[src/rtl/rv0_ahb_arb_pkg.sv]
// Shared AHB protocol constants and the arbiter's port-state / port-id types.
// ahb_pkg is the protocol package; rv0_ahb_arb_pkg holds the core-side types.
package ahb_pkg;
  localparam logic [1:0] HTRANS_IDLE   = 2'b00;
  localparam logic [1:0] HTRANS_NONSEQ = 2'b10;
  localparam logic [1:0] HTRANS_SEQ    = 2'b11;
  localparam logic       HRESP_OKAY    = 1'b0;
endpackage

package rv0_ahb_arb_pkg;
  import ahb_pkg::*;

  typedef enum logic [1:0] {
    P_IDLE,
    P_HELD,
    P_DATA
  } port_state_e;

  typedef enum logic [1:0] {
    PORT_IFU,
    PORT_LSU,
    PORT_NONE
  } port_id_e;

  function automatic logic is_req(input logic hsel, input logic [1:0] htrans);
    return hsel && (htrans == HTRANS_NONSEQ || htrans == HTRANS_SEQ);
  endfunction
endpackage

[src/rtl/rv0_ahb_arb_if.sv]
// AHB-lite point-to-point bundle; requester drives address/control/write data,
// completer returns read data, ready and response.
interface ahb_if #(
  parameter int XLEN = 32
);
  logic [XLEN-1:0] haddr;
  logic [1:0]      htrans;
  logic            hwrite;
  logic [2:0]      hsize;
  logic [XLEN-1:0] hwdata;
  logic            hsel;
  logic [XLEN-1:0] hrdata;
  logic            hreadyout;
  logic            hresp;

  modport requester (
    output haddr, htrans, hwrite, hsize, hwdata, hsel,
    input  hrdata, hreadyout, hresp
  );

  modport completer (
    input  haddr, htrans, hwrite, hsize, hwdata, hsel,
    output hrdata, hreadyout, hresp
  );
endinterface

[src/rtl/rv0_ahb_arb_port.sv]
// One requester-side port of the arbiter: accept logic, hold register and the
// IDLE/HELD/DATA state that decides what this port's hreadyout shows.
module rv0_ahb_arb_port
  import ahb_pkg::*;
  import rv0_ahb_arb_pkg::*;
#(
  parameter int XLEN = 32
) (
  input  logic            clk_i,
  input  logic            rst_i,
  input  logic            hsel_i,
  input  logic [1:0]      htrans_i,
  input  logic [XLEN-1:0] haddr_i,
  input  logic            hwrite_i,
  input  logic [2:0]      hsize_i,
  input  logic            mem_ready_i,
  input  logic            issue_i,
  output logic            hreadyout_o,
  output logic            cand_o,
  output logic            cand_live_o,
  output logic [XLEN-1:0] cand_haddr_o,
  output logic [1:0]      cand_htrans_o,
  output logic            cand_hwrite_o,
  output logic [2:0]      cand_hsize_o
);
  port_state_e     state_q, state_d;
  logic [XLEN-1:0] haddr_q;
  logic [1:0]      htrans_q;
  logic            hwrite_q;
  logic [2:0]      hsize_q;
  logic            held;
  logic            accept;

  // Memory ready reaches this port's ready only while it owns the data phase.
  always_comb begin
    hreadyout_o = 1'b1;
    if (!rst_i) begin
      case (state_q)
        P_HELD:  hreadyout_o = 1'b0;
        P_DATA:  hreadyout_o = mem_ready_i;
        default: hreadyout_o = 1'b1;
      endcase
    end
  end

  assign accept      = !rst_i && hreadyout_o && is_req(hsel_i, htrans_i);
  assign held        = !rst_i && (state_q == P_HELD);
  assign cand_o      = held || accept;
  assign cand_live_o = accept;

  assign cand_haddr_o  = held ? haddr_q  : haddr_i;
  assign cand_htrans_o = held ? htrans_q : htrans_i;
  assign cand_hwrite_o = held ? hwrite_q : hwrite_i;
  assign cand_hsize_o  = held ? hsize_q  : hsize_i;

  always_comb begin
    state_d = state_q;
    if (issue_i) begin
      state_d = P_DATA;
    end else if (accept) begin
      state_d = P_HELD;
    end else if (state_q == P_DATA && mem_ready_i) begin
      state_d = P_IDLE;
    end
  end

  always_ff @(posedge clk_i) begin
    if (rst_i) begin
      state_q  <= P_IDLE;
      haddr_q  <= '0;
      htrans_q <= HTRANS_IDLE;
      hwrite_q <= 1'b0;
      hsize_q  <= '0;
    end else begin
      state_q <= state_d;
      if (accept && !issue_i) begin
        haddr_q  <= haddr_i;
        htrans_q <= htrans_i;
        hwrite_q <= hwrite_i;
        hsize_q  <= hsize_i;
      end
    end
  end
endmodule

[src/rtl/rv0_ahb_arb.sv]
// Two-requester (IFU, LSU) AHB-lite arbiter onto one memory port.
// Define RV0_AHB_ARB_RR_EN for round-robin; default is fixed LSU-over-IFU priority.
module rv0_ahb_arb
  import ahb_pkg::*;
  import rv0_ahb_arb_pkg::*;
#(
  parameter int XLEN = 32
) (
  input  logic       clk_i,
  input  logic       rst_i,
  ahb_if.completer   ifu_if,
  ahb_if.completer   lsu_if,
  ahb_if.requester   mem_if,
  output logic [1:0] arb_gnt_o
);
  // Index 0 is the IFU, index 1 the LSU, matching the arb_gnt_o bit order.
  logic [1:0]      p_hsel, p_hwrite, p_ready, p_cand, p_live, p_chwrite, issue;
  logic [1:0]      p_htrans [2];
  logic [1:0]      p_chtrans [2];
  logic [2:0]      p_hsize [2];
  logic [2:0]      p_chsize [2];
  logic [XLEN-1:0] p_haddr [2];
  logic [XLEN-1:0] p_chaddr [2];
  port_id_e        win, data_owner_q, data_owner_d, prev_q, prev_d;
  logic            sel;

  assign p_hsel     = {lsu_if.hsel, ifu_if.hsel};
  assign p_hwrite   = {lsu_if.hwrite, ifu_if.hwrite};
  assign p_htrans[0] = ifu_if.htrans;
  assign p_htrans[1] = lsu_if.htrans;
  assign p_hsize[0]  = ifu_if.hsize;
  assign p_hsize[1]  = lsu_if.hsize;
  assign p_haddr[0]  = ifu_if.haddr;
  assign p_haddr[1]  = lsu_if.haddr;

  genvar gi;
  for (gi = 0; gi < 2; gi++) begin : g_port
    rv0_ahb_arb_port #(.XLEN(XLEN)) u_port (
      .clk_i         (clk_i),
      .rst_i         (rst_i),
      .hsel_i        (p_hsel[gi]),
      .htrans_i      (p_htrans[gi]),
      .haddr_i       (p_haddr[gi]),
      .hwrite_i      (p_hwrite[gi]),
      .hsize_i       (p_hsize[gi]),
      .mem_ready_i   (mem_if.hreadyout),
      .issue_i       (issue[gi]),
      .hreadyout_o   (p_ready[gi]),
      .cand_o        (p_cand[gi]),
      .cand_live_o   (p_live[gi]),
      .cand_haddr_o  (p_chaddr[gi]),
      .cand_htrans_o (p_chtrans[gi]),
      .cand_hwrite_o (p_chwrite[gi]),
      .cand_hsize_o  (p_chsize[gi])
    );
  end

`ifdef RV0_AHB_ARB_RR_EN
  port_id_e last_q, last_d;
`endif

  always_comb begin
    issue = 2'b00;
    if (!rst_i && mem_if.hreadyout) begin
`ifdef RV0_AHB_ARB_RR_EN
      if (&p_cand) begin
        issue = (last_q == PORT_IFU) ? 2'b10 : 2'b01;
      end else begin
        issue = p_cand;
      end
`else
      issue = p_cand[1] ? 2'b10 : p_cand;
`endif
    end
  end

  always_comb begin
    win = PORT_NONE;
    if (issue[1]) begin
      win = PORT_LSU;
    end else if (issue[0]) begin
      win = PORT_IFU;
    end
  end

  assign sel       = issue[1];
  assign arb_gnt_o = issue;

  // A burst may keep SEQ only if it continues live from the port that issued last.
  always_comb begin
    mem_if.haddr  = '0;
    mem_if.htrans = HTRANS_IDLE;
    mem_if.hwrite = 1'b0;
    mem_if.hsize  = '0;
    mem_if.hsel   = 1'b1;
    if (win != PORT_NONE) begin
      mem_if.haddr  = p_chaddr[sel];
      mem_if.hwrite = p_chwrite[sel];
      mem_if.hsize  = p_chsize[sel];
      mem_if.htrans = (p_live[sel] && p_chtrans[sel] == HTRANS_SEQ && prev_q == win)
                      ? HTRANS_SEQ : HTRANS_NONSEQ;
    end
  end

  always_comb begin
    case (data_owner_q)
      PORT_IFU: mem_if.hwdata = ifu_if.hwdata;
      PORT_LSU: mem_if.hwdata = lsu_if.hwdata;
      default:  mem_if.hwdata = '0;
    endcase
  end

  assign ifu_if.hrdata    = mem_if.hrdata;
  assign lsu_if.hrdata    = mem_if.hrdata;
  assign ifu_if.hresp     = (data_owner_q == PORT_IFU) ? mem_if.hresp : HRESP_OKAY;
  assign lsu_if.hresp     = (data_owner_q == PORT_LSU) ? mem_if.hresp : HRESP_OKAY;
  assign ifu_if.hreadyout = p_ready[0];
  assign lsu_if.hreadyout = p_ready[1];

  always_comb begin
    data_owner_d = data_owner_q;
    prev_d       = prev_q;
    if (mem_if.hreadyout) begin
      data_owner_d = win;
    end
    if (win != PORT_NONE) begin
      prev_d = win;
    end
  end

  always_ff @(posedge clk_i) begin
    if (rst_i) begin
      data_owner_q <= PORT_NONE;
      prev_q       <= PORT_NONE;
    end else begin
      data_owner_q <= data_owner_d;
      prev_q       <= prev_d;
    end
  end

`ifdef RV0_AHB_ARB_RR_EN
  assign last_d = (win != PORT_NONE) ? win : last_q;

  always_ff @(posedge clk_i) begin
    if (rst_i) begin
      last_q <= PORT_IFU;
    end else begin
      last_q <= last_d;
    end
  end
`endif
endmodule

[src/flat_wrapper.sv]
// flat-port wrapper written by rule: the top's interface ports become plain ports
module rv0_ahb_arb_flat import ahb_pkg::*; import rv0_ahb_arb_pkg::*;
#(
  parameter int XLEN = 32
)
  (clk_i, rst_i, arb_gnt_o, ifu_if_haddr, ifu_if_htrans, ifu_if_hwrite, ifu_if_hsize, ifu_if_hwdata, ifu_if_hsel, ifu_if_hrdata, ifu_if_hreadyout, ifu_if_hresp, lsu_if_haddr, lsu_if_htrans, lsu_if_hwrite, lsu_if_hsize, lsu_if_hwdata, lsu_if_hsel, lsu_if_hrdata, lsu_if_hreadyout, lsu_if_hresp, mem_if_haddr, mem_if_htrans, mem_if_hwrite, mem_if_hsize, mem_if_hwdata, mem_if_hsel, mem_if_hrdata, mem_if_hreadyout, mem_if_hresp);
  ahb_if #(.XLEN(XLEN)) ifu_if_i ();
  ahb_if #(.XLEN(XLEN)) lsu_if_i ();
  ahb_if #(.XLEN(XLEN)) mem_if_i ();
  input  logic clk_i;
  input  logic rst_i;
  output logic [1:0] arb_gnt_o;
  input wire logic [$bits(ifu_if_i.haddr)-1:0] ifu_if_haddr;
  input wire logic [$bits(ifu_if_i.htrans)-1:0] ifu_if_htrans;
  input wire logic [$bits(ifu_if_i.hwrite)-1:0] ifu_if_hwrite;
  input wire logic [$bits(ifu_if_i.hsize)-1:0] ifu_if_hsize;
  input wire logic [$bits(ifu_if_i.hwdata)-1:0] ifu_if_hwdata;
  input wire logic [$bits(ifu_if_i.hsel)-1:0] ifu_if_hsel;
  output wire logic [$bits(ifu_if_i.hrdata)-1:0] ifu_if_hrdata;
  output wire logic [$bits(ifu_if_i.hreadyout)-1:0] ifu_if_hreadyout;
  output wire logic [$bits(ifu_if_i.hresp)-1:0] ifu_if_hresp;
  input wire logic [$bits(lsu_if_i.haddr)-1:0] lsu_if_haddr;
  input wire logic [$bits(lsu_if_i.htrans)-1:0] lsu_if_htrans;
  input wire logic [$bits(lsu_if_i.hwrite)-1:0] lsu_if_hwrite;
  input wire logic [$bits(lsu_if_i.hsize)-1:0] lsu_if_hsize;
  input wire logic [$bits(lsu_if_i.hwdata)-1:0] lsu_if_hwdata;
  input wire logic [$bits(lsu_if_i.hsel)-1:0] lsu_if_hsel;
  output wire logic [$bits(lsu_if_i.hrdata)-1:0] lsu_if_hrdata;
  output wire logic [$bits(lsu_if_i.hreadyout)-1:0] lsu_if_hreadyout;
  output wire logic [$bits(lsu_if_i.hresp)-1:0] lsu_if_hresp;
  output wire logic [$bits(mem_if_i.haddr)-1:0] mem_if_haddr;
  output wire logic [$bits(mem_if_i.htrans)-1:0] mem_if_htrans;
  output wire logic [$bits(mem_if_i.hwrite)-1:0] mem_if_hwrite;
  output wire logic [$bits(mem_if_i.hsize)-1:0] mem_if_hsize;
  output wire logic [$bits(mem_if_i.hwdata)-1:0] mem_if_hwdata;
  output wire logic [$bits(mem_if_i.hsel)-1:0] mem_if_hsel;
  input wire logic [$bits(mem_if_i.hrdata)-1:0] mem_if_hrdata;
  input wire logic [$bits(mem_if_i.hreadyout)-1:0] mem_if_hreadyout;
  input wire logic [$bits(mem_if_i.hresp)-1:0] mem_if_hresp;
  assign ifu_if_i.haddr = ifu_if_haddr;
  assign ifu_if_i.htrans = ifu_if_htrans;
  assign ifu_if_i.hwrite = ifu_if_hwrite;
  assign ifu_if_i.hsize = ifu_if_hsize;
  assign ifu_if_i.hwdata = ifu_if_hwdata;
  assign ifu_if_i.hsel = ifu_if_hsel;
  assign ifu_if_hrdata = ifu_if_i.hrdata;
  assign ifu_if_hreadyout = ifu_if_i.hreadyout;
  assign ifu_if_hresp = ifu_if_i.hresp;
  assign lsu_if_i.haddr = lsu_if_haddr;
  assign lsu_if_i.htrans = lsu_if_htrans;
  assign lsu_if_i.hwrite = lsu_if_hwrite;
  assign lsu_if_i.hsize = lsu_if_hsize;
  assign lsu_if_i.hwdata = lsu_if_hwdata;
  assign lsu_if_i.hsel = lsu_if_hsel;
  assign lsu_if_hrdata = lsu_if_i.hrdata;
  assign lsu_if_hreadyout = lsu_if_i.hreadyout;
  assign lsu_if_hresp = lsu_if_i.hresp;
  assign mem_if_haddr = mem_if_i.haddr;
  assign mem_if_htrans = mem_if_i.htrans;
  assign mem_if_hwrite = mem_if_i.hwrite;
  assign mem_if_hsize = mem_if_i.hsize;
  assign mem_if_hwdata = mem_if_i.hwdata;
  assign mem_if_hsel = mem_if_i.hsel;
  assign mem_if_i.hrdata = mem_if_hrdata;
  assign mem_if_i.hreadyout = mem_if_hreadyout;
  assign mem_if_i.hresp = mem_if_hresp;
  rv0_ahb_arb #(.XLEN(XLEN)) u_core (.clk_i(clk_i), .rst_i(rst_i), .ifu_if(ifu_if_i), .lsu_if(lsu_if_i), .mem_if(mem_if_i), .arb_gnt_o(arb_gnt_o));
endmodule
[config.mk]
export PLATFORM = ihp-sg13g2
export DESIGN_NAME = rv0_ahb_arb_flat
export DESIGN_NICKNAME = d
export VERILOG_FILES = /design/src/rtl/rv0_ahb_arb_pkg.sv /design/src/rtl/rv0_ahb_arb_if.sv /design/src/rtl/rv0_ahb_arb_port.sv /design/src/rtl/rv0_ahb_arb.sv /design/src/flat_wrapper.sv
export SDC_FILE = /design/constraint.sdc
export NUM_CORES = 1
export LEC_CHECK = 0
export ABC_CLOCK_PERIOD_IN_PS = 1450
export BUFFER_PORTS_ARGS = -buffer_cell sg13g2_buf_4
export CAP_MARGIN = 20
export CORE_AREA = 25 25 181 184
export DETAILED_ROUTE_END_ITERATION = 8
export DIE_AREA = 0 0 206 209
export PLACE_DENSITY = 0.83
export SYNTH_ARGS = -nofsm -noshare
export SYNTH_HDL_FRONTEND = slang
export SYNTH_SLANG_ARGS = --single-unit
[constraint.sdc]
create_clock -name clk_i -period 1.45 [get_ports clk_i]
set_input_delay 0.145 -clock clk_i [delete_from_list [all_inputs] [get_ports clk_i]]
set_output_delay 0.145 -clock clk_i [all_outputs]
set_load 0.05 [all_outputs]
[ihp-sg13g2_excerpts/config.mk]
# Excerpt of ihp-sg13g2/config.mk
# A value set with ?= is a default, which the design's own settings replace.
export DONT_USE_CELLS += \
sg13g2_lgcp_1 \
sg13g2_sighold \
sg13g2_slgcp_1 \
sg13g2_dfrbp_2
export IO_PLACER_V ?= Metal2
export IO_PLACER_H ?= Metal3
export MIN_ROUTING_LAYER    ?= Metal2
export MAX_ROUTING_LAYER    ?= Metal5
[ihp-sg13g2_excerpts/tech.lef]
# Excerpt of ihp-sg13g2/lef/sg13g2_tech.lef
LAYER Metal2
  TYPE ROUTING ;
  DIRECTION VERTICAL ;
  PITCH 0.48 ;
  WIDTH 0.20 ;
END Metal2
LAYER Metal3
  TYPE ROUTING ;
  DIRECTION HORIZONTAL ;
  PITCH 0.42 ;
  WIDTH 0.20 ;
END Metal3
LAYER Metal4
  TYPE ROUTING ;
  DIRECTION VERTICAL ;
  PITCH 0.48 ;
  WIDTH 0.20 ;
END Metal4
LAYER Metal5
  TYPE ROUTING ;
  DIRECTION HORIZONTAL ;
  PITCH 0.42 ;
  WIDTH 0.20 ;
END Metal5
# Excerpt of ihp-sg13g2/lef/sg13g2_stdcell.lef
SITE CoreSite
  CLASS CORE ;
  SIZE 0.48 BY 3.78 ;
END CoreSite
[ihp-sg13g2_excerpts/setRC.tcl]
# Excerpt of ihp-sg13g2/setRC.tcl
# kohm/um and pF/um, for estimates until the routed wires are extracted.
set_layer_rc -layer Metal2 -resistance 2.53519E-03 -capacitance 1.69121E-04
set_layer_rc -layer Metal3 -resistance 1.54329E-03 -capacitance 1.82832E-04
set_layer_rc -layer Metal4 -resistance 6.31424E-04 -capacitance 1.66454E-04
set_layer_rc -layer Metal5 -resistance 6.84051E-04 -capacitance 8.57431E-05
set_wire_rc -signal -resistance 2.07259E-03 -capacitance 1.73072E-04
set_wire_rc -clock -resistance 2.48603E-03 -capacitance 1.44812E-04
[ihp-sg13g2_excerpts/cells.lib]
/* Excerpt of the cell library that the flow read, with its values unchanged. Cells: for some kinds
   of gate, the type with the most total area after synthesis. It also covers part of the worst
   setup path after synthesis. Delay tables are given for some arcs of that path. Everything else is
   left out. */
/* ihp-sg13g2/lib/sg13g2_stdcell_typ_1p20V_25C.lib */
library (sg13g2_stdcell_typ_1p20V_25C) {
  delay_model : table_lookup;
  capacitive_load_unit (1,pf);
  leakage_power_unit : "1pW";
  time_unit : "1ns";
  voltage_unit : "1V";
  input_threshold_pct_fall : 50;
  input_threshold_pct_rise : 50;
  nom_temperature : 25;
  nom_voltage : 1.2;
  output_threshold_pct_fall : 50;
  output_threshold_pct_rise : 50;
  slew_lower_threshold_pct_fall : 20;
  slew_lower_threshold_pct_rise : 20;
  slew_upper_threshold_pct_fall : 80;
  slew_upper_threshold_pct_rise : 80;
  operating_conditions (sg13g2_stdcell_typ_1p20V_25C) {
    process : 1;
    temperature : 25;
    voltage : 1.2;
  }
  lu_table_template (TIMING_DELAY_7x7ds1) {
    variable_1 : input_net_transition;
    variable_2 : total_output_net_capacitance;
  }
  cell (sg13g2_a21oi_1) {
    area : 9.072;
    cell_leakage_power : 114.477;
    pin (Y) {
      direction : "output";
      function : "!((A1*A2)+B1)";
    }
    pin (A1) {
      direction : "input";
      capacitance : 0.00301392;
    }
    pin (A2) {
      direction : "input";
      capacitance : 0.00304949;
    }
    pin (B1) {
      direction : "input";
      capacitance : 0.00287829;
    }
  }
  cell (sg13g2_buf_1) {
    area : 7.2576;
    cell_leakage_power : 110.317;
    pin (X) {
      direction : "output";
      function : "A";
    }
    pin (A) {
      direction : "input";
      capacitance : 0.00226339;
    }
  }
  cell (sg13g2_buf_2) {
    area : 9.072;
    pin (X) {
      direction : "output";
      function : "A";
      timing () {
        related_pin : "A";
        timing_sense : positive_unate;
        timing_type : combinational;
        cell_fall (TIMING_DELAY_7x7ds1) {
          index_1 ("0.0186, 0.0966, 0.174, 0.3294, 0.6408, 1.263, 2.5074");
          index_2 ("0.001, 0.0468, 0.078, 0.1296, 0.216, 0.36, 0.6");
          values ( \
            "0.0610477, 0.122568, 0.157706, 0.215185, 0.311077, 0.470558, 0.736255", \
            "0.0973287, 0.160149, 0.195372, 0.252816, 0.348678, 0.508213, 0.773823", \
            "0.121182, 0.185907, 0.221283, 0.278717, 0.374545, 0.533945, 0.799671", \
            "0.154834, 0.224317, 0.259635, 0.317004, 0.4127, 0.572011, 0.837483", \
            "0.200369, 0.278554, 0.314848, 0.371552, 0.466412, 0.625818, 0.890958", \
            "0.25536, 0.348347, 0.386094, 0.442896, 0.537948, 0.696205, 0.961124", \
            "0.323575, 0.436744, 0.478766, 0.539276, 0.635419, 0.794093, 1.05872" \
          );
        }
      }
    }
    pin (A) {
      direction : "input";
      capacitance : 0.00261926;
    }
  }
  cell (sg13g2_dfrbpq_1) {
    area : 48.9888;
    cell_leakage_power : 510.516;
    pin (Q) {
      direction : "output";
      function : "IQ";
    }
    pin (CLK) {
      direction : "input";
      capacitance : 0.00276968;
    }
    pin (D) {
      direction : "input";
      capacitance : 0.00141962;
    }
    pin (RESET_B) {
      direction : "input";
      capacitance : 0.00508666;
    }
    ff (IQ,IQN) {
      clear : "RESET_B'";
      clocked_on : "CLK";
      next_state : "D";
    }
  }
  cell (sg13g2_inv_1) {
    area : 5.4432;
    pin (Y) {
      direction : "output";
      function : "!(A)";
      timing () {
        related_pin : "A";
        timing_sense : negative_unate;
        timing_type : combinational;
        cell_fall (TIMING_DELAY_7x7ds1) {
          index_1 ("0.0186, 0.0966, 0.174, 0.3294, 0.6408, 1.263, 2.5074");
          index_2 ("0.001, 0.0234, 0.039, 0.0648, 0.108, 0.18, 0.3");
          values ( \
            "0.0198838, 0.0721482, 0.106608, 0.163526, 0.258838, 0.417664, 0.68239", \
            "0.0396842, 0.11785, 0.155482, 0.21366, 0.309006, 0.467732, 0.732414", \
            "0.0504068, 0.151895, 0.196172, 0.259858, 0.357974, 0.517016, 0.781368", \
            "0.0639681, 0.20284, 0.259958, 0.33725, 0.447722, 0.613551, 0.87889", \
            "0.0825663, 0.278092, 0.355484, 0.457674, 0.59548, 0.788178, 1.07181", \
            "0.10692, 0.382434, 0.493138, 0.633677, 0.820791, 1.06594, 1.40599", \
            "0.138582, 0.518518, 0.678865, 0.883179, 1.1421, 1.4823, 1.92415" \
          );
        }
      }
    }
    pin (A) {
      direction : "input";
      capacitance : 0.00286745;
    }
  }
  cell (sg13g2_mux2_1) {
    area : 18.144;
    cell_leakage_power : 246.339;
    pin (X) {
      direction : "output";
      function : "(!S*A0)+(S*A1)";
    }
    pin (A0) {
      direction : "input";
      capacitance : 0.00278055;
    }
    pin (A1) {
      direction : "input";
      capacitance : 0.00288461;
    }
    pin (S) {
      direction : "input";
      capacitance : 0.00505031;
    }
  }
  cell (sg13g2_nand2_1) {
    area : 7.2576;
    cell_leakage_power : 81.2456;
    pin (Y) {
      direction : "output";
      function : "!(A*B)";
    }
    pin (A) {
      direction : "input";
      capacitance : 0.00288593;
    }
    pin (B) {
      direction : "input";
      capacitance : 0.00297812;
    }
  }
}
Yosys cells after proc, flatten, opt, wreduce, memory -nomap -nowiden
Index checks and enable logic that the tools add are counted.
{"block": "word_totals", "elab_cells": 101, "output_inout_bits": 141, "regBits": 84}
{"block": "op_classes", "n_reduce_logical": 29, "n_eq_ne": 12, "bitwise_logic": 1, "mux": 43, "magnitude_cmp": 2}
{"cell": "$mux 32", "n": 6}
{"cell": "$pmux 32 s2", "n": 1}
{"cell": "$mux 2", "n": 16}
{"cell": "$mux 3", "n": 6}
{"cell": "$logic_and 1x1->1", "n": 15}
{"cell": "$eq 2x2->1 const B", "n": 7}
{"cell": "$mux 1", "n": 12}
{"cell": "$eq 2x1->1 const B", "n": 3}
{"cell": "$reduce_bool 3->1", "n": 2}
{"cell": "$logic_or 1x1->1", "n": 4}
{"cell": "$pmux 1 s2", "n": 2}
{"cell": "$reduce_bool 2->1", "n": 2}
{"cell": "$reduce_or 2->1", "n": 2}
{"cell": "$logic_not 1->1", "n": 3}
{"cell": "$eq 2x2->1", "n": 1}
{"cell": "$ge 2x2->1 const B", "n": 1}
{"cell": "$logic_not 2->1", "n": 1}
{"cell": "$lt 1x2->1 const B", "n": 1}
{"cell": "$ne 2x2->1 const B", "n": 1}
{"cell": "$not 1->2", "n": 1}

Depth between registers and ports, before layout
{"block": "depth", "depth_word": 17, "ltp_mapped": 9, "depth_no_buf": 5}

Modules after synthesis
From an unflattened synthesis, not the netlist that was laid out.
{"block": "hier_totals", "cells_unflattened": 743, "area_unflattened_um2": 11900.6}
{"mod": "rv0_ahb_arb_port", "cells_per_inst": 228, "area_each_um2": 4477.9, "instances": 2}
{"mod": "rv0_ahb_arb", "cells_per_inst": 287, "area_each_um2": 2944.8, "instances": 1}

Worst setup path after synthesis
No wires, ideal clock.
{"block": "synth_path", "path_type": "flip-flop to output port", "from": "register u_core.g_port[1].u_port.state_q[1]", "to": "output port mem_if_haddr[10]", "path_stages_with_launch": 9, "t_arrival_ns": 1.127, "setup_slack_ns": 0.178, "path_cell_list": "dfrbpq_1 nand2b_1 buf_2 nor2_1 buf_2 buf_2 mux2_1 a22oi_1 inv_1"}
{"block": "synth_via", "elab_chain_cells": 13, "word_cells_on_any_way": 19, "classes_between": "eq/ne (3); mux (11); bitwise (1); reduce/logical (4)"}
{"element": "start: declaration", "line_no": "rv0_ahb_arb_port.sv:26", "rtl": "port_state_e state_q, state_d;"}
{"element": "start signal: assignment", "line_no": "rv0_ahb_arb_port.sv:75", "rtl": "state_q <= state_d;"}
{"element": "$eq 2x2->1 or $eq 2x1->1 (tied branches)", "line_no": "rv0_ahb_arb_port.sv:38, rv0_ahb_arb_port.sv:47"}
{"element": "$pmux 1 s2", "line_no": "rv0_ahb_arb_port.sv:38", "rtl": "case (state_q)"}
{"element": "$mux 1", "line_no": "rv0_ahb_arb_port.sv:37", "rtl": "if (!rst_i) begin"}
{"element": "$logic_and 1x1->1 (2 in series)", "line_no": "rv0_ahb_arb_port.sv:46", "rtl": "assign accept = !rst_i && hreadyout_o && is_req(hsel_i, htrans_i);"}
{"element": "$logic_or 1x1->1", "line_no": "rv0_ahb_arb_port.sv:48", "rtl": "assign cand_o = held || accept;"}
{"element": "$mux 2", "line_no": "rv0_ahb_arb.sv:72", "rtl": "issue = p_cand[1] ? 2'b10 : p_cand;"}
{"element": "$mux 2", "line_no": "rv0_ahb_arb.sv:64", "rtl": "if (!rst_i && mem_if.hreadyout) begin"}
{"element": "$not 1->2 (not written as such)", "line_no": "rv0_ahb_arb.sv:97", "rtl": "mem_if.haddr = p_chaddr[sel];"}
{"element": "$mux 32 (not written as such) (3 in series)", "line_no": "rv0_ahb_arb.sv:97"}
{"element": "$mux 32 (*)", "line_no": "rv0_ahb_arb.sv:96", "rtl": "if (win != PORT_NONE) begin"}
{"element": "end: declaration", "line_no": "flat_wrapper.sv:31", "rtl": "output wire logic [$bits(mem_if_i.haddr)-1:0] mem_if_haddr;"}
Mark *: on every way between the ends. The rest lies on a longest branch, timed or not. The select of a mux whose other input is x is not followed.

Worst setup path after layout
{"block": "layout_path", "from": "register u_core.g_port[1].u_port.state_q[1]", "to": "output port mem_if_haddr[2]"}
Same word-level chain as after synthesis.

Use of the excerpt's cells after synthesis
{"cell_type": "dfrbpq_1", "n": 80, "total_area_um2": 3919.1}
{"cell_type": "mux2_1", "n": 72, "total_area_um2": 1306.4}
{"cell_type": "nand2_1", "n": 146, "total_area_um2": 1059.6}
{"cell_type": "a21oi_1", "n": 109, "total_area_um2": 988.8}
{"cell_type": "buf_1", "n": 92, "total_area_um2": 667.7}
{"cell_type": "inv_1", "n": 43, "total_area_um2": 234.1}
{"cell_type": "buf_2", "n": 25, "total_area_um2": 226.8}
{"cell_type": "types not in the excerpt (21)", "n": 156, "total_area_um2": 1613.5}
{"cell_type": "total", "n": 723, "total_area_um2": 10015.9}

Worst setup path after synthesis, arc by arc
No wires, ideal clock.
{"block": "synth_path_start", "path_type": "flip-flop to output port", "launch_clk_at_ns": 0.0000}
{"cell_type": "dfrbpq_1", "arc": "CLK -> Q", "edge_in_out": "rise -> fall", "input_slew_ns": 0.0000, "fanout": 5, "load_cap_pF": 0.0141, "cell_delay_ns": 0.1774}
{"cell_type": "nand2b_1", "arc": "A_N -> Y", "edge_in_out": "fall -> fall", "input_slew_ns": 0.0522, "fanout": 1, "load_cap_pF": 0.0026, "cell_delay_ns": 0.0833}
{"cell_type": "buf_2", "arc": "A -> X", "edge_in_out": "fall -> fall", "input_slew_ns": 0.0366, "fanout": 8, "load_cap_pF": 0.0225, "cell_delay_ns": 0.0984}
{"cell_type": "nor2_1", "arc": "B -> Y", "edge_in_out": "fall -> rise", "input_slew_ns": 0.0472, "fanout": 1, "load_cap_pF": 0.0027, "cell_delay_ns": 0.0540}
{"cell_type": "buf_2", "arc": "A -> X", "edge_in_out": "rise -> rise", "input_slew_ns": 0.0464, "fanout": 9, "load_cap_pF": 0.0386, "cell_delay_ns": 0.1273}
{"cell_type": "buf_2", "arc": "A -> X", "edge_in_out": "rise -> rise", "input_slew_ns": 0.0884, "fanout": 10, "load_cap_pF": 0.0510, "cell_delay_ns": 0.1665}
{"cell_type": "mux2_1", "arc": "S -> X", "edge_in_out": "rise -> fall", "input_slew_ns": 0.1128, "fanout": 1, "load_cap_pF": 0.0029, "cell_delay_ns": 0.1820}
{"cell_type": "a22oi_1", "arc": "B1 -> Y", "edge_in_out": "fall -> rise", "input_slew_ns": 0.0351, "fanout": 1, "load_cap_pF": 0.0029, "cell_delay_ns": 0.0749}
{"cell_type": "inv_1", "arc": "A -> Y", "edge_in_out": "rise -> fall", "input_slew_ns": 0.0694, "fanout": 1, "load_cap_pF": 0.0500, "cell_delay_ns": 0.1630}
{"block": "synth_path_end", "t_arrival_ns": 1.1270, "required_time_ns": 1.3050, "setup_slack_ns": 0.1780}

==> results summary <==
The worst setup path is launched from a register. The sequential-to-total area share from yosys stat came out at 39.1%. For the worst setup path, the data arrival time is 1.39 ns. The total of max-cap violations came out at 0. The number of max-fanout violations in the final report came out at 1.

The number of buffers and inverters on the critical path is 5. For this block, the routed nets add up to 29300 um of wire. The checks that failed: fanout limit, setup timing. The total leakage power came out at 690 nW. For this run, the top clock speed supported by timing is 650 MHz. The number of buffers between clock root and the deepest sink is 2. The final design area excluding fillers is 15500 um^2.

The die boundary width is between 200 and 250 um. The mean instance size in the synthesized netlist is 13.9 um^2. The minimum period implied by the final worst setup slack is 1.54 ns.

The signal on the critical path passes through nand2b_2 -> nor2_2 -> buf_8 -> buf_16 -> buf_16 -> mux2_1 -> a22oi_1 -> inv_1 -> buf_8. STA classifies the critical path endpoint as an output pin. The critical path is of the register to output pin type.

The floorplan core area is around 24000 um^2. 319 I/O pins were placed. The final antenna-violating net count is 0. The number of global-route vias before repair came out at 5701. The number of nets at the end of the flow came out at approximately 1200. On the critical path, the stage with the largest delay is an instance of dfrbpq_2. The instance count of the mapped netlist came out at 723.

The min-delay analysis places its worst path in the category primary input to register. The H-tree depth reported by CTS is 4. The worst endpoint required time is approximately 1.3 ns.

The number of register bits inferred by synthesis is 80. The flow ran to the end, but the final reports show violations. The number of remaining DRC errors came out at 0. The smallest setup slack after layout is -0.0885 ns. CTS saw 80 sinks. The clock tree from TritonCTS is built. The clock transition at the registers of the reported paths came out at 0.03 ns. The placed standard-cell area came out at 13600 um^2. The worst-case IR drop observed on VDD is between 8 and 9 mV. The later-pin clock latency in the skew report is 0.30 ns. The number of input and output port buffers inserted came out at between 200 and 250. The number of placed cells counting well taps came out at slightly below 1000. The weighted congestion reported at the end of routability-driven placement came out at 0.628. The number of failing setup endpoints in the final timing report came out at 36.

The row count came out at 41. The initial utilization of the core area, before any placement, comes to 41.6%. The die height is 209 um. The number of buffers created by CTS came out at 17. Among cell families on the critical path, the largest total delay comes from buffers and inverters.

The final standard cell count with taps included and fillers excluded is between 1000 and 1500. Entering global routing, the biggest net connects 17 pins. The clock arrives with ~0.0052 ns of skew.

The portion of the clock cycle consumed by the worst path in the final layout is 106%. The number of iterations in the first detailed-routing pass is 4. The tapcell count is 0.

The final-report max-slew violation count is 0. The fraction of final layout cells sized beyond drive strength 1 came out at 29.3%. Setup repair after global routing could not meet its margin everywhere. The post-synthesis to final-layout area growth is 54.5%. The utilization after layout is about 64%. The initial antenna violation count is 0.

After detailed routing, the average wire length per cell comes to roughly 28 um. The areal power density over the cells is between 400 and 500 nW/um^2. The overall fraction of global-route tracks in use is ~8.6%. The post-route setup TNS is -1.29 ns. Synthesis instantiated 28 different standard cells from the library. The floorplan step defined a die boundary enclosing 43100 um^2. Using the TritonRoute via totals, the vias-per-cell ratio works out to 5.41. For this run, the number of Yosys warnings is 1. The antenna cell count came out at 0. For the pin with the worst max-slew slack, the measured transition is slightly below 0.3 ns. For this block, the initial DRC count from the detailed router was 346.

In this run the clock root is driven by a buf_8. The top fanout value on the critical path is 7. The count of endpoints failing hold in the final timing report came out at 0. The mapped netlist covers roughly 10000 um^2.

The leftover overflow at the end of global routing is 0. The first global-routing pass estimated between 40000 and 50000 um of wire. The half-perimeter wire length of the detailed placement result came out at 23900 um. The worst pin sits at a relative slew slack of 88.5%. For this run, the slowest stage of the critical path takes 0.18 ns.

The filler cell count in the final layout is 1214. For this block, the via count after detailed routing is around 5600.
-- sequential cells by signal (all words and copies together), names as in the netlist --
signal / cells
u_core.g_port.u_port.haddr_q: 64
u_core.g_port.u_port.hsize_q: 6
u_core.g_port.u_port.state_q: 4
u_core.data_owner_q: 2
u_core.g_port.u_port.hwrite_q: 2
u_core.prev_q: 2
-- layout make-up --
| class | instances | area (um^2) | area share, % |
|---|---|---|---|
| clock buffer | 17 | 749 | 4.84 |
| inverter | 43 | 241 | 1.56 |
| multi-input combinational | 474 | 4820 | 31.2 |
| sequential | 80 | 3930 | 25.4 |
| tie | 81 | 588 | 3.80 |
| timing repair buffer | 339 | 5150 | 33.3 |
-- cell families after synthesis --
family	after synthesis	synth area share, %
AO/OA/AOI/OAI	152	14.5
AND/OR/NAND/NOR	250	20.3
buffers and inverters	168	13.0
flip-flops	80	39.1
other	1	0.0725
multiplexers	72	13.0
-- placed cells by master, fill, tap and decap left out, drive strengths merged --
cell	instances
nor3	9
nor2b	3
nand2	146
nor2	5
a21o	2
nand4	2
tiehi	81
nand2b	71
a21oi	110
buf	355
dfrbpq	80
dlygate4sd3	1
and4	1
nor4	2
nand3	3
and2	3
and3	2
a22oi	36
nand3b	1
or2	2
inv	43
mux2	72
o21ai	4
-- synthesized netlist by cell type --
library cell | instances | area share, %
nand2_1 | 146 | 11
a21oi_1 | 109 | 9.9
buf_1 | 92 | 6.7
dfrbpq_1 | 80 | 39
mux2_1 | 72 | 13
nand2b_1 | 71 | 6.4
inv_1 | 43 | 2.3
a22oi_1 | 36 | 3.9
buf_2 | 25 | 2.3
nor3_1 | 9 | 0.82
buf_8 | 6 | 1.4
nor2_1 | 5 | 0.36
o21ai_1 | 4 | 0.36
and2_1 | 3 | 0.27
nand3_1 | 3 | 0.27
nor2b_1 | 3 | 0.27
a21o_1 | 2 | 0.25
buf_4 | 2 | 0.29
nand4_1 | 2 | 0.22
or2_1 | 2 | 0.18
a21oi_2 | 1 | 0.14
and3_1 | 1 | 0.13
and3_2 | 1 | 0.13
and4_1 | 1 | 0.14
nand3b_1 | 1 | 0.13
nor4_1 | 1 | 0.11
nor4_2 | 1 | 0.22
tiehi | 1 | 0.072
-- power by group --
part / internal, W / switching [W]
Combinational: 0.000513 / 0.000452
Clock: 0.00165 / 0.000720
Sequential: 0.00306 / 0.0000226
-- final timing paths --
kind,slack (ns),cells past startpoint,startpoint,endpoint
worst min register to register,0.30,2,u_core.g_port[1].u_port.haddr_q[18],u_core.g_port[1].u_port.haddr_q[18]
worst max register to register,0.10,10,u_core.g_port[1].u_port.state_q[1],u_core.g_port[0].u_port.haddr_q[31]
worst max-delay path,-0.09,9,u_core.g_port[1].u_port.state_q[1],mem_if_haddr[2]
worst min-delay path,0.02,3,ifu_if_haddr[1],u_core.g_port[0].u_port.haddr_q[1]
-- per-stage QoR --
| stage | setup slack (ns) | hold WS [ns] | total power (W) |
|---|---|---|---|
| after floorplan | 0.178 | 0.251 | 0.00374 |
| after global placement | 0.0408 | 0.286 | 0.00396 |
| after detailed placement | 0.0537 | 0.290 | 0.00397 |
| after CTS | -0.100 | 0.00112 | 0.00639 |
| after global routing | -0.187 | 0.00421 | 0.00660 |
| final | -0.0885 | 0.0212 | 0.00642 |
-- tightest hold or removal path: stages --
cell	delay, ns
buf_4	0.06
nand2_1	0.03
a21oi_1	0.05
-- repair_timing --
item / in CTS / in global routing
setup endpoints to repair: 40 / 66
setup buffers: 11 / 15
hold endpoints to repair: 0 / 1
hold buffers: 0 / 1
pin swaps: 8 / 26
resized for setup: 43 / 73
-- metal layers --
layer | wire [um] | GRT usage [%] | part of all wire (%) | vias to the layer above
Metal5 | 0 | 0 | 0 | -
Metal4 | 1000 | 0.352 | 3.4 | 2
Metal3 | 13600 | 14.2 | 46 | 165
Metal2 | 14700 | 20.6 | 50 | 2499
Metal1 | - | - | - | 2932
No activity file was read; power rests on OpenSTA's default activity.
